--- config.mk ---
export PLATFORM = ihp-sg13g2
export DESIGN_NAME = upe_addsub_pipe_flat
export DESIGN_NICKNAME = d
export VERILOG_FILES = /design/src/rtl/upe_pkg.sv /design/src/rtl/upe_addsub_pipe_if.sv /design/src/rtl/upe_addsub_pipe_add_limb.sv /design/src/rtl/upe_addsub_pipe.sv /design/src/flat_wrapper.sv
export SDC_FILE = /design/constraint.sdc
export NUM_CORES = 1
export LEC_CHECK = 0
export BUFFER_PORTS_ARGS = -buffer_cell sg13g2_buf_2
export CAP_MARGIN = 30
export CORE_UTILIZATION = 60
export CTS_CLUSTER_DIAMETER = 80
export CTS_CLUSTER_SIZE = 6
export DETAILED_ROUTE_END_ITERATION = 8
export GPL_TIMING_DRIVEN = 0
export PLACE_DENSITY_LB_ADDON = 0.12
export SETUP_SLACK_MARGIN = 0.3
export SLEW_MARGIN = 30
export SYNTH_ARGS = -nofsm -noshare
export SYNTH_HDL_FRONTEND = slang
export SYNTH_SLANG_ARGS = --single-unit
--- constraint.sdc ---
create_clock -name clk -period 2.8 [get_ports clk]
set_input_delay 0 -clock clk [delete_from_list [all_inputs] [get_ports clk]]
set_output_delay 0 -clock clk [all_outputs]
set_load 0.02 [all_outputs]
--- src/rtl/upe_pkg.sv ---
// Shared definitions for the UPE datapath.
// UPE_LIMB is the limb width that one pipeline adder stage handles.
// upe_nlimb() gives the number of limbs, and so the number of stages, for an operand width.
package upe_pkg;

  localparam int UPE_LIMB = 32;

  typedef logic [UPE_LIMB-1:0] upe_limb_t;

  function automatic int upe_nlimb(input int width);
    return width / UPE_LIMB;
  endfunction

endpackage

--- src/rtl/upe_addsub_pipe_if.sv ---
// Valid/ready bus for the pipelined add/sub unit.
// Input side : in_valid/in_ready handshake, operands in_a/in_b, in_sub (mode), in_cin.
// Output side: out_valid/out_ready handshake, out_sum, out_cout, out_ovf.
// master = the producer/consumer around the unit; slave = the unit itself.
interface upe_addsub_pipe_if #(
  parameter int WIDTH = 64
) ();

  logic             in_valid;
  logic             in_ready;
  logic [WIDTH-1:0] in_a;
  logic [WIDTH-1:0] in_b;
  logic             in_sub;
  logic             in_cin;
  logic             out_valid;
  logic             out_ready;
  logic [WIDTH-1:0] out_sum;
  logic             out_cout;
  logic             out_ovf;

  modport master (
    output in_valid, in_a, in_b, in_sub, in_cin, out_ready,
    input  in_ready, out_valid, out_sum, out_cout, out_ovf
  );

  modport slave (
    input  in_valid, in_a, in_b, in_sub, in_cin, out_ready,
    output in_ready, out_valid, out_sum, out_cout, out_ovf
  );

endinterface

--- src/rtl/upe_addsub_pipe_add_limb.sv ---
// One registered 32-bit limb stage of the pipelined adder/subtractor.
// Inputs : a, b (limb operands), sub (invert b), cin (carry into this limb),
//          valid_in (beat valid), hold (freeze all registers).
// Outputs: sum, cout, msb_a, msb_b (MSB of b after optional inversion), valid;
//          all registered and cleared by rst.
module upe_add_limb
  import upe_pkg::*;
(
  input  logic      clk,
  input  logic      rst,
  input  upe_limb_t a,
  input  upe_limb_t b,
  input  logic      sub,
  input  logic      cin,
  input  logic      valid_in,
  input  logic      hold,
  output upe_limb_t sum,
  output logic      cout,
  output logic      msb_a,
  output logic      msb_b,
  output logic      valid
);

  upe_limb_t         b_eff;
  logic [UPE_LIMB:0] total;
  upe_limb_t         sum_d, sum_q;
  logic              cout_d, cout_q;
  logic              msb_a_d, msb_a_q;
  logic              msb_b_d, msb_b_q;
  logic              valid_d, valid_q;

  always_comb begin
    b_eff   = sub ? ~b : b;
    total   = {1'b0, a} + {1'b0, b_eff} + {{UPE_LIMB{1'b0}}, cin};
    sum_d   = sum_q;
    cout_d  = cout_q;
    msb_a_d = msb_a_q;
    msb_b_d = msb_b_q;
    valid_d = valid_q;
    if (!hold) begin
      sum_d   = total[UPE_LIMB-1:0];
      cout_d  = total[UPE_LIMB];
      msb_a_d = a[UPE_LIMB-1];
      msb_b_d = b_eff[UPE_LIMB-1];
      valid_d = valid_in;
    end
  end

  always_ff @(posedge clk) begin
    if (rst) begin
      sum_q   <= '0;
      cout_q  <= 1'b0;
      msb_a_q <= 1'b0;
      msb_b_q <= 1'b0;
      valid_q <= 1'b0;
    end else begin
      sum_q   <= sum_d;
      cout_q  <= cout_d;
      msb_a_q <= msb_a_d;
      msb_b_q <= msb_b_d;
      valid_q <= valid_d;
    end
  end

  assign sum   = sum_q;
  assign cout  = cout_q;
  assign msb_a = msb_a_q;
  assign msb_b = msb_b_q;
  assign valid = valid_q;

endmodule

--- src/rtl/upe_addsub_pipe.sv ---
// Pipelined WIDTH-bit adder/subtractor, one 32-bit limb per stage, carry registered
// between stages. Accepts one beat per cycle on a valid/ready bus.
// Ports: clk, rst (synchronous, active-high), bus (slave side of upe_addsub_pipe_if:
//        in_valid/in_ready/in_a/in_b/in_sub/in_cin, out_valid/out_ready/out_sum/out_cout/out_ovf).
// Limb k of the operands is delayed k cycles (skew) so it meets the carry from limb k-1;
// the sum of limb k is delayed NLIMB-1-k cycles (deskew) so all limbs leave together.
// WIDTH must be a multiple of 32 and match the bus WIDTH.
module upe_addsub_pipe
  import upe_pkg::*;
#(
  parameter int WIDTH = 64
) (
  input logic               clk,
  input logic               rst,
  upe_addsub_pipe_if.slave  bus
);

  localparam int NLIMB = upe_nlimb(WIDTH);
  localparam int LAST  = NLIMB - 1;
  localparam int SKW   = 2 * UPE_LIMB + 1;  // {sub, a limb, b limb}

  logic       stall;
  upe_limb_t  st_a     [NLIMB];
  upe_limb_t  st_b     [NLIMB];
  logic       st_sub   [NLIMB];
  logic       st_cin   [NLIMB];
  upe_limb_t  st_sum   [NLIMB];
  logic       st_cout  [NLIMB];
  logic       st_msb_a [NLIMB];
  logic       st_msb_b [NLIMB];
  logic       st_valid [NLIMB];
  upe_limb_t  res_limb [NLIMB];
  logic [WIDTH-1:0] sum_cat;

  // Freezing every register while the output is blocked keeps beats aligned
  // with their carries across the skew/deskew chains.
  assign stall        = st_valid[LAST] & ~bus.out_ready;
  assign bus.in_ready = ~stall;

  for (genvar gi = 0; gi < NLIMB; gi++) begin : g_limb
    localparam int DD = LAST - gi;
    logic [SKW-1:0] skew_in;

    assign skew_in = {bus.in_sub, bus.in_a[gi*UPE_LIMB +: UPE_LIMB], bus.in_b[gi*UPE_LIMB +: UPE_LIMB]};

    if (gi == 0) begin : g_noskew
      assign {st_sub[gi], st_a[gi], st_b[gi]} = skew_in;
      // Subtract forces a carry-in of 1 to form the two's complement of B.
      assign st_cin[gi] = bus.in_sub | bus.in_cin;
    end else begin : g_skew
      logic [SKW-1:0] skew_d [gi];
      logic [SKW-1:0] skew_q [gi];

      always_comb begin
        skew_d[0] = skew_in;
        for (int j = 1; j < gi; j++) begin
          skew_d[j] = skew_q[j-1];
        end
      end

      always_ff @(posedge clk) begin
        if (rst) begin
          skew_q <= '{default: '0};
        end else if (!stall) begin
          skew_q <= skew_d;
        end
      end

      assign {st_sub[gi], st_a[gi], st_b[gi]} = skew_q[gi-1];
      assign st_cin[gi] = st_cout[gi-1];
    end

    upe_add_limb u_limb (
      .clk      (clk),
      .rst      (rst),
      .a        (st_a[gi]),
      .b        (st_b[gi]),
      .sub      (st_sub[gi]),
      .cin      (st_cin[gi]),
      .valid_in ((gi == 0) ? bus.in_valid : st_valid[(gi == 0) ? 0 : gi-1]),
      .hold     (stall),
      .sum      (st_sum[gi]),
      .cout     (st_cout[gi]),
      .msb_a    (st_msb_a[gi]),
      .msb_b    (st_msb_b[gi]),
      .valid    (st_valid[gi])
    );

    if (DD == 0) begin : g_nodeskew
      assign res_limb[gi] = st_sum[gi];
    end else begin : g_deskew
      upe_limb_t dsk_d [DD];
      upe_limb_t dsk_q [DD];

      always_comb begin
        dsk_d[0] = st_sum[gi];
        for (int j = 1; j < DD; j++) begin
          dsk_d[j] = dsk_q[j-1];
        end
      end

      always_ff @(posedge clk) begin
        if (rst) begin
          dsk_q <= '{default: '0};
        end else if (!stall) begin
          dsk_q <= dsk_d;
        end
      end

      assign res_limb[gi] = dsk_q[DD-1];
    end
  end

  always_comb begin
    sum_cat = '0;
    for (int k = 0; k < NLIMB; k++) begin
      sum_cat[k*UPE_LIMB +: UPE_LIMB] = res_limb[k];
    end
  end

  assign bus.out_sum   = sum_cat;
  assign bus.out_valid = st_valid[LAST];
  assign bus.out_cout  = st_cout[LAST];
  // Signed overflow: both effective operands share a sign the result does not.
  assign bus.out_ovf   = (st_msb_a[LAST] == st_msb_b[LAST]) &
                         (st_sum[LAST][UPE_LIMB-1] != st_msb_a[LAST]);

endmodule

--- src/flat_wrapper.sv ---
// flat-port wrapper written by rule: the top's interface ports become plain ports
module upe_addsub_pipe_flat import upe_pkg::*;
#(
  parameter int WIDTH = 64
)
  (clk, rst, bus_in_valid, bus_in_a, bus_in_b, bus_in_sub, bus_in_cin, bus_out_ready, bus_in_ready, bus_out_valid, bus_out_sum, bus_out_cout, bus_out_ovf);
  upe_addsub_pipe_if #(.WIDTH(WIDTH)) bus_i ();
  input logic clk;
  input logic rst;
  input wire logic [$bits(bus_i.in_valid)-1:0] bus_in_valid;
  input wire logic [$bits(bus_i.in_a)-1:0] bus_in_a;
  input wire logic [$bits(bus_i.in_b)-1:0] bus_in_b;
  input wire logic [$bits(bus_i.in_sub)-1:0] bus_in_sub;
  input wire logic [$bits(bus_i.in_cin)-1:0] bus_in_cin;
  input wire logic [$bits(bus_i.out_ready)-1:0] bus_out_ready;
  output wire logic [$bits(bus_i.in_ready)-1:0] bus_in_ready;
  output wire logic [$bits(bus_i.out_valid)-1:0] bus_out_valid;
  output wire logic [$bits(bus_i.out_sum)-1:0] bus_out_sum;
  output wire logic [$bits(bus_i.out_cout)-1:0] bus_out_cout;
  output wire logic [$bits(bus_i.out_ovf)-1:0] bus_out_ovf;
  assign bus_i.in_valid = bus_in_valid;
  assign bus_i.in_a = bus_in_a;
  assign bus_i.in_b = bus_in_b;
  assign bus_i.in_sub = bus_in_sub;
  assign bus_i.in_cin = bus_in_cin;
  assign bus_i.out_ready = bus_out_ready;
  assign bus_in_ready = bus_i.in_ready;
  assign bus_out_valid = bus_i.out_valid;
  assign bus_out_sum = bus_i.out_sum;
  assign bus_out_cout = bus_i.out_cout;
  assign bus_out_ovf = bus_i.out_ovf;
  upe_addsub_pipe #(.WIDTH(WIDTH)) u_core (.clk(clk), .rst(rst), .bus(bus_i));
endmodule
# Word level (Yosys, flattened, before mapping)
# Index checks and enable logic that the tools add are counted.
# totals
register_bits,167
out_inout_bits,68
word_cells,25
# op_classes
addsub,4
n_eq_ne,2
n_mux,2
bitwise,7
# op_table
op,count
adder 32 x 32 -> 33 bit,2
adder 33 x 1 -> 33 bit,2
two-way mux 32 bit,2
inverter 32 bit,2
AND 1 bit,2
inverter 1 bit,2
== test 1 bit,1
inequality test 1 bit,1
bitwise OR 1 bit,1

# Depth between registers and ports, before layout
# Gate-level depths: netlist (run 1).
# logic_depth
word_depth,4
depth_mapped,18
depth_no_buf,13

# Cells and area by module
# A second synthesis (run 1) with hierarchy kept.
# unflattened
cells_unflattened,1886
area_unflattened_um2,26553.8
# modules_own_cells
mod,instances,cells_each,area_per_inst_um2,seq_area_each_um2
upe_add_limb,2,729,8753.6,1763.6
upe_addsub_pipe,1,428,9046.6,4751.9

# Least setup slack after synthesis (run 1)
# No wires, ideal clock.
# synth_path
path_type,reg-to-reg
from,reg u_core.g_limb[1].g_skew.skew_q[42] (netlist bit)
to,reg u_core.g_limb[1].u_limb.sum_q[29]
setup_ps,130
t_arrival_ps,2065
slack_ps,605
path_stages_with_launch,17
path_buffers,3
period_less_slack_ps,2195
cell_sequence,dfrbpq_1 buf_8 xnor2_1 or4_1 mux2_2 nor4_1 a221oi_1 buf_4 a221oi_1 buf_2 nand3b_1 nand4_1 a21oi_1 a22oi_1 nor3_2 mux2_1 o21ai_1
# synth_between
elab_chain_len,2
# synth_rtl
element,line,text
start: declaration,upe_addsub_pipe.sv:52,logic [SKW-1:0] skew_q [gi];
start signal: assignment,upe_addsub_pipe.sv:65,skew_q <= skew_d;
adder 32 x 32 -> 33 bit,upe_addsub_pipe_add_limb.sv:34,"total = {1'b0, a} + {1'b0, b_eff} + {{UPE_LIMB{1'b0}}, cin};"
adder 33 x 1 -> 33 bit,upe_addsub_pipe_add_limb.sv:34,
end signal: assignment,upe_addsub_pipe_add_limb.sv:57,sum_q <= sum_d;
end: declaration,upe_addsub_pipe_add_limb.sv:26,"upe_limb_t sum_d, sum_q;"
# Every way passes these cells.
# A chain may end at the register's enable or synchronous reset.

# Final worst setup path (run 1)
# layout_path
from,reg u_core.g_limb[1].g_skew.skew_q[64] (netlist bit)
to,reg u_core.g_limb[1].u_limb.sum_q[25]
# layout_between
elab_chain_len,3
# layout_rtl
element,line,text
two-way mux 32 bit,upe_addsub_pipe_add_limb.sv:33,b_eff = sub ? ~b : b;
adder 32 x 32 -> 33 bit,upe_addsub_pipe_add_limb.sv:34,
adder 33 x 1 -> 33 bit,upe_addsub_pipe_add_limb.sv:34,
# Every way passes these cells.

==> results by group, run 1 <==
Synth
  • Avg Synthesized Cell Area: 13.1 sq um
  • Yosys warns: 1
  • Sequential area share after synthesis: 33.0%
  • Commonest cells in the netlist: 339 x nand2_1, 231 x a21oi_1, 167 x dfrbpq_1, 150 x buf_1, 142 x o21ai_1
  • Post-synthesis cell type count: 41
  • Post-synth top area share: 33.0%
  • Largest area contributor in the netlist: dfrbpq_1
  • Most frequent cell after synthesis: nand2_1
  • Post-Syn Area: 0.0248 sq mm
  • Largest cells by area after synthesis: dfrbpq_1 33%, nand2_1 9.9%, a21oi_1 8.5%, xnor2_1 7.0%, o21ai_1 5.2%
  • Syn Inst Count: 1,895
  • FF+latch count, synth: 167
  • Primary FF master, synth: dfrbpq_1

Critical path
  • Kind of critical path: flip-flop to flip-flop
  • Critical path's most frequent cell: buf_1
  • Crit-path max FO: 5
  • Critical Path AT: 2.95 ns
  • Crit path launch type: flip-flop
  • CP bufs+invs: 13
  • Worst-path cell chain: buf_8 -> buf_16 -> buf_16 -> buf_2 -> buf_1 -> nor2b_1 -> a22oi_1 -> nand2b_1 -> nand4_1 -> nor4_2 -> a221oi_1 -> buf_2 -> nand3b_1 -> nand4_1 -> buf_1 -> buf_1 -> buf_1 -> buf_1 -> buf_1 -> buf_1 -> buf_2 -> xnor2_1 -> nor2_2 -> nor3_2
  • Critical-path top delay cell: nand4_1
  • Required time of the critical path: 3.04 ns
  • Cell family with most CP delay: buffers and inverters
  • Worst Setup End Kind: flip-flop
  • Critical Path Max Stage Delay: 0.23 ns

GRT
  • Vias in the first global route: 14.2k
  • Largest net degree at the start of global routing: 17
  • Gr usage total: 14.9%
  • Global-route wire length before repair: 99,000 um
  • Global route overflow: 0
  • Initial antenna violation count: 0

Route
  • Vias/cell: 6.11
  • WL Metal4: 7050 um
  • Final WL: 67,000 um
  • Initial DRC Count: 1,307
  • Routed Antenna Nets: 0
  • DR pass1 iterations: 5
  • Via Count: 15.3k
  • Wire per inst: 26.7 um
  • Metal2 WL: 33,600 um
  • Number of remaining DRC errors: 0
  • Metal3 wire length: 26,300 um

CTS
  • CTS clk-pin slew, worst paths: 0.03 ns
  • Clock Path Buffers: 3
  • Number of buffers created by CTS: 49
  • Clock sink total: 167
  • Root Buffer: buf_8
  • Worst-skew pair later-pin latency: 0.38 ns
  • CTS H-tree lvls: 5
  • CTS tree: done

STA
  • Minimum clock period: 2.70 ns
  • Worst hold slack: 0.0335 ns
  • Worst-Margin Slew: 0.348 ns
  • Setup_tns: 0 ns
  • Worst rel slew slack: 86.1%
  • # setup viols final: 0
  • F_max: 0.370 GHz
  • Max Slew Vio Count: 0
  • Pins over their fanout limit: 1
  • Worst Slack Setup Final: 0.0977 ns
  • RSZ-0062 raised after global routing: yes
  • Final Cycle Share: 96.5%
  • Final Hold Viols: 0
  • Final worst clock skew: 0.0122 ns

Place
  • Setup WS pre-CTS: -1.36 ns
  • Final HPWL DP: 51,100 um
  • Final Wtd Congestion: 0.542
  • I/O Buffers: 146
  • Placed Area: 0.0280 sq mm

Finish
  • Share of cells above drive strength 1: 13.6%
  • Area Growth Syn to Fin: 28.4%
  • Antenna Cells: 0
  • Nets: 2,641
  • Final instance area: 0.0318 sq mm

Floorplanning
  • IO Count: 202
  • Initial core utilization: 61.0%
  • Total Die Area: 0.0568 sq mm
  • # rows: 53
  • Die Span Y: 238 um
  • Well Taps: 0
  • Core box area: 0.0407 sq mm
  • Die X: 238 um

Pwr
  • Comb pwr share: 22.1%
  • Max IR drop VDD: 6.71 mV
  • Pwr Density: 248 mW/mm^2
  • Switch share: 24.0%
  • NetSw: 0.00189 W
  • Leak pwr: 785 nW
  • Flop pwr share: 45.9%
  • Power Internal: 0.00601 W
  • Clk pwr share: 32.0%

Run status
  • Failing checks: fanout limit
  • Outcome: finished, violations left

Min path
  • Worst Hold Class: input pin to flip-flop

Run
  • MaxCap Viol Count: 0
==> worst min-delay path: cells and delay by family <==
kind            cells  cell delay [ns]
buf+inv             1             0.06
compound gates      2             0.12
simple gates        1             0.05
xor+xnor            1             0.12
==> power groups by stage <==
stage / Sequential, W / Combinational [W] / Clock, W
after floorplan: 0.00369 / 0.00103 / 0
after global placement: 0.00364 / 0.00146 / 0
after detailed placement: 0.00365 / 0.00154 / 0
after CTS: 0.00363 / 0.00166 / 0.00253
after global routing: 0.00364 / 0.00190 / 0.00263
final: 0.00363 / 0.00175 / 0.00252
==> stage by stage <==
step           instances  power, W  utilization (%)
2_1_floorplan       2061   0.00472                -
3_3_place_gp        2207   0.00511             67.2
3_5_place_dp        2304   0.00519             68.9
4_1_cts             2470   0.00781             77.1
5_1_grt             2512   0.00817             78.3
6_report            2512   0.00790             78.3
==> layout make-up <==
cell class / count / area [sq um]
buffer: 216 / 2380
tie: 167 / 1210
clock buffer: 49 / 1500
sequential: 167 / 8180
fill: 1792 / 8840
timing repair buffer: 395 / 4080
multi-input combinational: 1452 / 14100
clock inverter: 7 / 38.1
inverter: 59 / 365
==> layout by cell type (no fill, tap or decap), types with 9 or more instances in the layout <==
cell             n
nand2_1        337
buf_1          295
a21oi_1        227
buf_2          183
tiehi          167
dfrbpq_1       166
o21ai_1        142
nor2_1         135
xnor2_1        120
dlygate4sd3_1   75
xor2_1          65
nand2b_1        62
inv_1           61
buf_8           57
a22oi_1         51
nor3_1          42
and2_1          38
or2_1           32
nor2b_1         30
nand3_1         30
buf_16          28
buf_4           22
a221oi_1        21
a21o_1          18
nand3b_1        15
a21oi_2         12
or3_1            9
==> path summary, 6_finish.rpt <==
kind	startpoint	endpoint	slack [ns]	cells past startpoint
min	bus_in_a[25]	u_core.g_limb[0].u_limb.sum[25]	0.03	5
min reg2reg	u_core.g_limb[0].g_deskew.dsk_q[13]	u_core.g_limb[0].g_deskew.dsk_q[13]	0.29	2
max	u_core.g_limb[1].g_skew.skew_q[64]	u_core.g_limb[1].u_limb.sum[25]	0.1	24
max reg2reg	u_core.g_limb[1].g_skew.skew_q[64]	u_core.g_limb[1].u_limb.sum[25]	0.1	24
==> logic make-up (layout without fill, tap and decap cells) <==
| logic type | after synthesis | in the layout | share of synthesized area [%] |
|---|---|---|---|
| AO/OA/AOI/OAI | 471 | 471 | 18.5 |
| XOR/XNOR | 185 | 185 | 10.8 |
| buffers and inverters | 275 | 726 | 10.7 |
| flip-flops | 167 | 167 | 33.0 |
| multiplexers | 8 | 8 | 0.593 |
| other | 1 | 167 | 0.0293 |
| AND/OR/NAND/NOR | 788 | 788 | 26.4 |
==> flip-flops by register name (all words and copies together) (netlist names) <==
name / flops
u_core.g_limb.g_skew.skew_q: 65
u_core.g_limb.u_limb.sum: 64
u_core.g_limb.u_limb.cout: 2
u_core.g_limb.u_limb.msb_a: 1
u_core.g_limb.u_limb.valid: 2
u_core.g_limb.g_deskew.dsk_q: 32
u_core.g_limb.u_limb.msb_b: 1
==> layer usage <==
metal	share of wire, %	vias up	GRT usage [%]
Metal5	0.073	-	0
Metal4	11	9	1.41
Metal3	39	945	20.9
Metal2	50	6936	39.4
Metal1	-	7453	-
==> timing repair <==
item	in CTS	in global routing
resized for setup	53	31
pin swaps	23	32
hold buffers	75	0
setup buffers	35	42
endpoints found under the hold margin	70	0
endpoints found under the setup margin	46	22
Note: power is estimated with default switching activity, not from simulation.
==> inputs of run 2 (changes only) <==
Settings changed: SETUP_SLACK_MARGIN 0.3 to unset, SKIP_CTS_REPAIR_TIMING set to 1.
==> results by group, run 2 (synthesis results as in run 1) <==
Place
  • Final HPWL DP: 51,100 um
  • Setup WS pre-CTS: -1.36 ns
  • Placed Area: 0.0280 sq mm
  • Final Wtd Congestion: 0.542
  • I/O Buffers: 146

STA
  • Final Cycle Share: 97.0%
  • F_max: 0.368 GHz
  • Worst rel slew slack: 85.9%
  • Pins over their fanout limit: 1
  • Final Hold Viols: 2
  • Worst-Margin Slew: 0.353 ns
  • Max Slew Vio Count: 0
  • Setup_tns: 0 ns
  • # setup viols final: 0
  • Worst Slack Setup Final: 0.0839 ns
  • Worst hold slack: -0.00474 ns
  • Minimum clock period: 2.72 ns
  • Final worst clock skew: 0.0119 ns

GRT
  • Initial antenna violation count: 0
  • Global-route wire length before repair: 94,800 um
  • Largest net degree at the start of global routing: 17
  • Vias in the first global route: 13.6k
  • Global route overflow: 0
  • Gr usage total: 14.3%

Route
  • Routed Antenna Nets: 0
  • WL Metal4: 6030 um
  • Metal2 WL: 32,900 um
  • Final WL: 64,700 um
  • Number of remaining DRC errors: 0
  • Metal3 wire length: 25,700 um
  • Wire per inst: 26.4 um
  • Initial DRC Count: 1,359
  • DR pass1 iterations: 5
  • Via Count: 15.0k
  • Vias/cell: 6.11

Finish
  • Area Growth Syn to Fin: 25.6%
  • Top reg by flops: u_core.g_limb.g_skew.skew_q
  • Nets: 2,577
  • FILL cells: 1,861
  • Share of cells above drive strength 1: 13.0%
  • Most frequent cells in the layout: 336 x nand2_1, 241 x buf_1, 230 x a21oi_1
  • Final instance area: 0.0312 sq mm
  • Post-layout util: 76.6%
  • Most common cell after layout, fill and taps aside: nand2_1
  • Flip-flop count of the largest register after layout: 65
  • Antenna Cells: 0

Min path
  • Min-delay src: bus_in_cin
  • Worst Hold Class: input pin to flip-flop

Floorplanning
  • Initial core utilization: 61.0%
  • Core box area: 0.0407 sq mm
  • Die Span Y: 238 um
  • Well Taps: 0
  • Die X: 238 um
  • # rows: 53
  • Total Die Area: 0.0568 sq mm
  • IO Count: 202

Pwr
  • Leak pwr: 813 nW
  • Max IR drop VDD: 6.70 mV
  • Pwr Density: 251 mW/mm^2

Run
  • MaxCap Viol Count: 0

CTS
  • Clock Path Buffers: 3
  • Number of buffers created by CTS: 49
  • CTS H-tree lvls: 5
  • Root Buffer: buf_8
  • CTS clk-pin slew, worst paths: 0.03 ns
  • CTS tree: done
  • Clock sink total: 167
  • Worst-skew pair later-pin latency: 0.38 ns

Critical path
  • FF-to-FF path depth: 20
  • Worst Setup End Kind: flip-flop
  • Reg2Reg Launch Point: u_core.g_limb[1].g_skew.skew_q[64]
  • Required time of the critical path: 3.04 ns
  • Critical Path AT: 2.95 ns
  • R2r setup slk: 0.08 ns
  • End point of the critical path: u_core.g_limb[1].u_limb.sum[29]
  • Crit path launch type: flip-flop
  • Worst Setup SP: u_core.g_limb[1].g_skew.skew_q[64]
  • Kind of critical path: flip-flop to flip-flop
  • End of the worst register-to-register path: u_core.g_limb[1].u_limb.sum[29]
  • Crit-path max FO: 8

Run status
  • Failing checks: hold timing, fanout limit
  • Outcome: finished, violations left
## run 2: metrics by stage
stage / total power (W) / instances
floorplan: 0.00472 / 2061
global placement: 0.00511 / 2207
finish: 0.00783 / 2448
detailed placement: 0.00519 / 2304
global route: 0.00811 / 2448
CTS: 0.00770 / 2360
## run 2: layer usage
layer   global-route usage, %  part of all wire (%)  vias up
Metal1                      -                     -     7320
Metal2                   37.7                    51     6799
Metal3                   20.5                    40      821
Metal4                  0.942                   9.3       11
Metal5                      0                  0.19        -
## run 2: worst min path at each step
stage / end / slack [ns] / cells past startpoint
6_report: u_core.g_limb[0].u_limb.sum[1] / -0.005 / 5
5_1_grt: u_core.g_limb[0].u_limb.sum[1] / 0.01 / 5
4_1_cts: u_core.g_limb[1].g_skew.skew_q[38] / -0.22 / 3
3_5_place_dp: u_core.g_limb[1].g_skew.skew_q[57] / 0.18 / 3
3_3_place_gp: u_core.g_limb[1].g_skew.skew_q[21] / 0.17 / 3
2_1_floorplan: u_core.g_limb[0].u_limb.valid / 0.11 / 2
## run 2: critical path, stage by stage, from the launching register on
cell and delay [ns]:
dfrbpq_2 0.19, buf_8 0.08, buf_16 0.07, buf_16 0.08, buf_16 0.07, buf_16 0.08
buf_16 0.07, buf_16 0.08, xnor2_1 0.13, xnor2_1 0.19, and2_2 0.17, nand2_2 0.06
a221oi_1 0.10, buf_2 0.13, nand3b_1 0.08, nand4_1 0.24, o21ai_1 0.16, a22oi_1 0.14
nor3_2 0.19, mux2_1 0.22, o21ai_1 0.04
## run 2: final cells by class
type / instances / area [sq um] / share of cell area, %
tie cells: 167 / 1210 / 3.89
repair buffers: 331 / 3540 / 11.4
plain buffers: 216 / 2330 / 7.47
clock inverters: 7 / 38.1 / 0.122
multi-input cells: 1452 / 14000 / 44.9
inverters: 59 / 365 / 1.17
flip-flops and latches: 167 / 8180 / 26.3
clock buffers: 49 / 1500 / 4.83
## run 2: report_power, final
group	switching [W]	internal (W)	total, W
Combinational	0.000960	0.000722	0.00168
Sequential	0.0000807	0.00355	0.00363
Clock	0.000819	0.00170	0.00252
==> inputs of run 3 (changes only) <==
--- a/config.mk
+++ b/config.mk
@@ -6,10 +6,12 @@
 export NUM_CORES = 1
 export LEC_CHECK = 0
+export ABC_AREA = 1
 export BUFFER_PORTS_ARGS = -buffer_cell sg13g2_buf_2
 export CAP_MARGIN = 30
-export CORE_UTILIZATION = 60
+export CORE_UTILIZATION = 57
 export CTS_CLUSTER_DIAMETER = 80
 export CTS_CLUSTER_SIZE = 6
 export DETAILED_ROUTE_END_ITERATION = 8
+export GPL_ROUTABILITY_DRIVEN = 0
 export GPL_TIMING_DRIVEN = 0
 export PLACE_DENSITY_LB_ADDON = 0.12
==> constraint.sdc (replaced) <==
create_clock -name clk -period 2.8 [get_ports clk]
set_input_delay 0.28 -clock clk [delete_from_list [all_inputs] [get_ports clk]]
set_output_delay 0.28 -clock clk [all_outputs]
set_load 0.02 [all_outputs]
==> results by group, run 3 <==
Critical path
  • Critical Path Max Stage Delay: 0.24 ns
  • Required time of the critical path: 3.04 ns
  • Crit-path max FO: 8
  • Critical-path top delay cell: buf_1
  • Kind of critical path: flip-flop to flip-flop
  • Worst Setup End Kind: flip-flop
  • Crit path launch type: flip-flop
  • Critical Path AT: 2.96 ns
  • Critical path's most frequent cell: nand2_2

Route
  • Number of remaining DRC errors: 0
  • WL Metal4: 2310 um
  • Initial DRC Count: 474
  • Metal2 WL: 22,300 um
  • Routed Antenna Nets: 0
  • Via Count: 9,886
  • Wire per inst: 22.2 um
  • DR pass1 iterations: 5
  • Vias/cell: 5.30
  • Final WL: 41,400 um
  • Metal3 wire length: 16,700 um

Place
  • Setup WS pre-CTS: -0.163 ns
  • Placed Area: 0.0219 sq mm
  • I/O Buffers: 200
  • Final HPWL DP: 33,100 um

STA
  • # setup viols final: 0
  • Pins over their fanout limit: 1
  • RSZ-0062 raised after global routing: yes
  • Worst Slack Setup Final: 0.0881 ns
  • Worst-Margin Slew: 0.308 ns
  • Max Slew Vio Count: 0
  • F_max: 0.369 GHz
  • Final worst clock skew: 0.00692 ns
  • Final Cycle Share: 96.9%
  • Final Hold Viols: 0
  • Worst rel slew slack: 87.7%
  • Minimum clock period: 2.71 ns
  • Worst hold slack: 0.0735 ns

Floorplanning
  • Die X: 215 um
  • # rows: 47
  • IO Count: 202
  • Initial core utilization: 58.0%
  • Die Span Y: 215 um
  • Core box area: 0.0319 sq mm
  • Total Die Area: 0.0463 sq mm
  • Well Taps: 0

Synth
  • Most frequent cell after synthesis: inv_1
  • Largest cells by area after synthesis: dfrbpq_1 44%, a21oi_1 10%, o21ai_1 9.3%, inv_1 7.0%, xor2_1 6.2%
  • Avg Synthesized Cell Area: 13.5 sq um
  • Primary FF master, synth: dfrbpq_1
  • Largest area contributor in the netlist: dfrbpq_1
  • Post-synth top area share: 44.2%
  • Post-Syn Area: 0.0185 sq mm
  • FF+latch count, synth: 167
  • Yosys warns: 1
  • Syn Inst Count: 1,368
  • Commonest cells in the netlist: 239 x inv_1, 203 x a21oi_1, 190 x o21ai_1, 167 x dfrbpq_1, 132 x nand2_1
  • Sequential area share after synthesis: 44.2%
  • Post-synthesis cell type count: 25

GRT
  • Gr usage total: 11.8%
  • Initial antenna violation count: 0
  • Largest net degree at the start of global routing: 17
  • Global-route wire length before repair: 62,600 um
  • Global route overflow: 0
  • Vias in the first global route: 9,937

Finish
  • Top reg by flops: u_core.g_limb.g_skew.skew_q
  • Post-layout util: 74.4%
  • Multi-input gate area: 0.00851 sq mm
  • Area Growth Syn to Fin: 28.3%
  • FILL cells: 1,486
  • Flip-flop count of the largest register after layout: 65
  • Most frequent cells in the layout: 246 x inv_1, 204 x buf_2, 201 x a21oi_1
  • Final instance area: 0.0237 sq mm
  • Share of cells above drive strength 1: 17.2%
  • Nets: 1,996
  • Antenna Cells: 0
  • Sequential cell area: 0.00818 sq mm
  • Most common cell after layout, fill and taps aside: inv_1

CTS
  • Clock Path Buffers: 3
  • CTS H-tree lvls: 5
  • Root Buffer: buf_8
  • Number of buffers created by CTS: 49
  • CTS tree: done
  • Worst-skew pair later-pin latency: 0.37 ns
  • CTS clk-pin slew, worst paths: 0.03 ns
  • Clock sink total: 167

Run
  • MaxCap Viol Count: 0

Run status
  • Outcome: finished, violations left
  • Failing checks: fanout limit

Pwr
  • Max IR drop VDD: 5.14 mV
  • Pwr Density: 309 mW/mm^2
  • Leak pwr: 666 nW

Min path
  • Worst Hold Class: input pin to flip-flop
run 3: cell types whose count changed in the layout (fill, tap and decap cells not counted), moves of 33 or more:
cell,delta
nand2_1,-224
inv_1,+185
buf_1,-112
xnor2_1,-80
dlygate4sd3_1,-73
a22oi_1,-51
nor3_1,-48
o21ai_1,+48
nand2_2,+47
and2_1,-33
run 3: path summary, 6_finish.rpt:
check                                       from                                  end  slack (ns)  depth (start not counted)
max           u_core.g_limb[1].g_skew.skew_q[64]      u_core.g_limb[1].u_limb.sum[31]        0.09                         28
min                                          rst        u_core.g_limb[1].u_limb.valid        0.07                          2
max reg2reg   u_core.g_limb[1].g_skew.skew_q[64]      u_core.g_limb[1].u_limb.sum[31]        0.09                         28
min reg2reg  u_core.g_limb[0].g_deskew.dsk_q[26]  u_core.g_limb[0].g_deskew.dsk_q[26]        0.29                          2
run 3: kinds of logic after synthesis:
group	count (synthesis)	share of synthesized area (%)
buffers and inverters	303	10.2
other	1	0.0392
AND/OR/NAND/NOR	381	16.6
AO/OA/AOI/OAI	397	19.6
XOR/XNOR	119	9.34
flip-flops	167	44.2
run 3: final cells by class:
class / count / area share (%)
Sequential cell: 167 / 34.5
Multi-Input combinational cell: 897 / 35.9
Clock inverter: 7 / 0.161
Clock buffer: 49 / 6.34
Inverter: 240 / 5.52
Timing Repair Buffer: 277 / 10.0
Tie cell: 167 / 5.11
Buffer: 63 / 2.46
run 3: through the flow:
stage	power, W	TNS, ns	instances
global route	0.00761	-0.873	1867
CTS	0.00731	-0.614	1847
floorplan	0.00443	0	1534
finish	0.00733	0	1867
global placement	0.00474	0	1734
detailed placement	0.00480	-0.410	1791
run 3: critical path: cells and delay by family, from the launching register on:
| kind | cells | cell delay (ns) |
|---|---|---|
| compound gates | 1 | 0.08 |
| xor+xnor | 2 | 0.28 |
| flops | 1 | 0.19 |
| simple gates | 19 | 1.19 |
| buf+inv | 6 | 0.84 |
run 3: layer usage:
layer   global-route usage [%]  part of all wire, %  vias up
Metal1                       -                    -     5275
Metal2                    30.1                   54     4307
Metal3                    17.5                   40      294
Metal4                   0.811                  5.6       10
Metal5                       0                 0.22        -
run 3: report_power, final:
| group | switching, W | internal (W) | total [W] |
|---|---|---|---|
| combinational | 0.000699 | 0.000470 | 0.00117 |
| sequential | 0.0000900 | 0.00356 | 0.00365 |
| clock | 0.000813 | 0.00170 | 0.00251 |
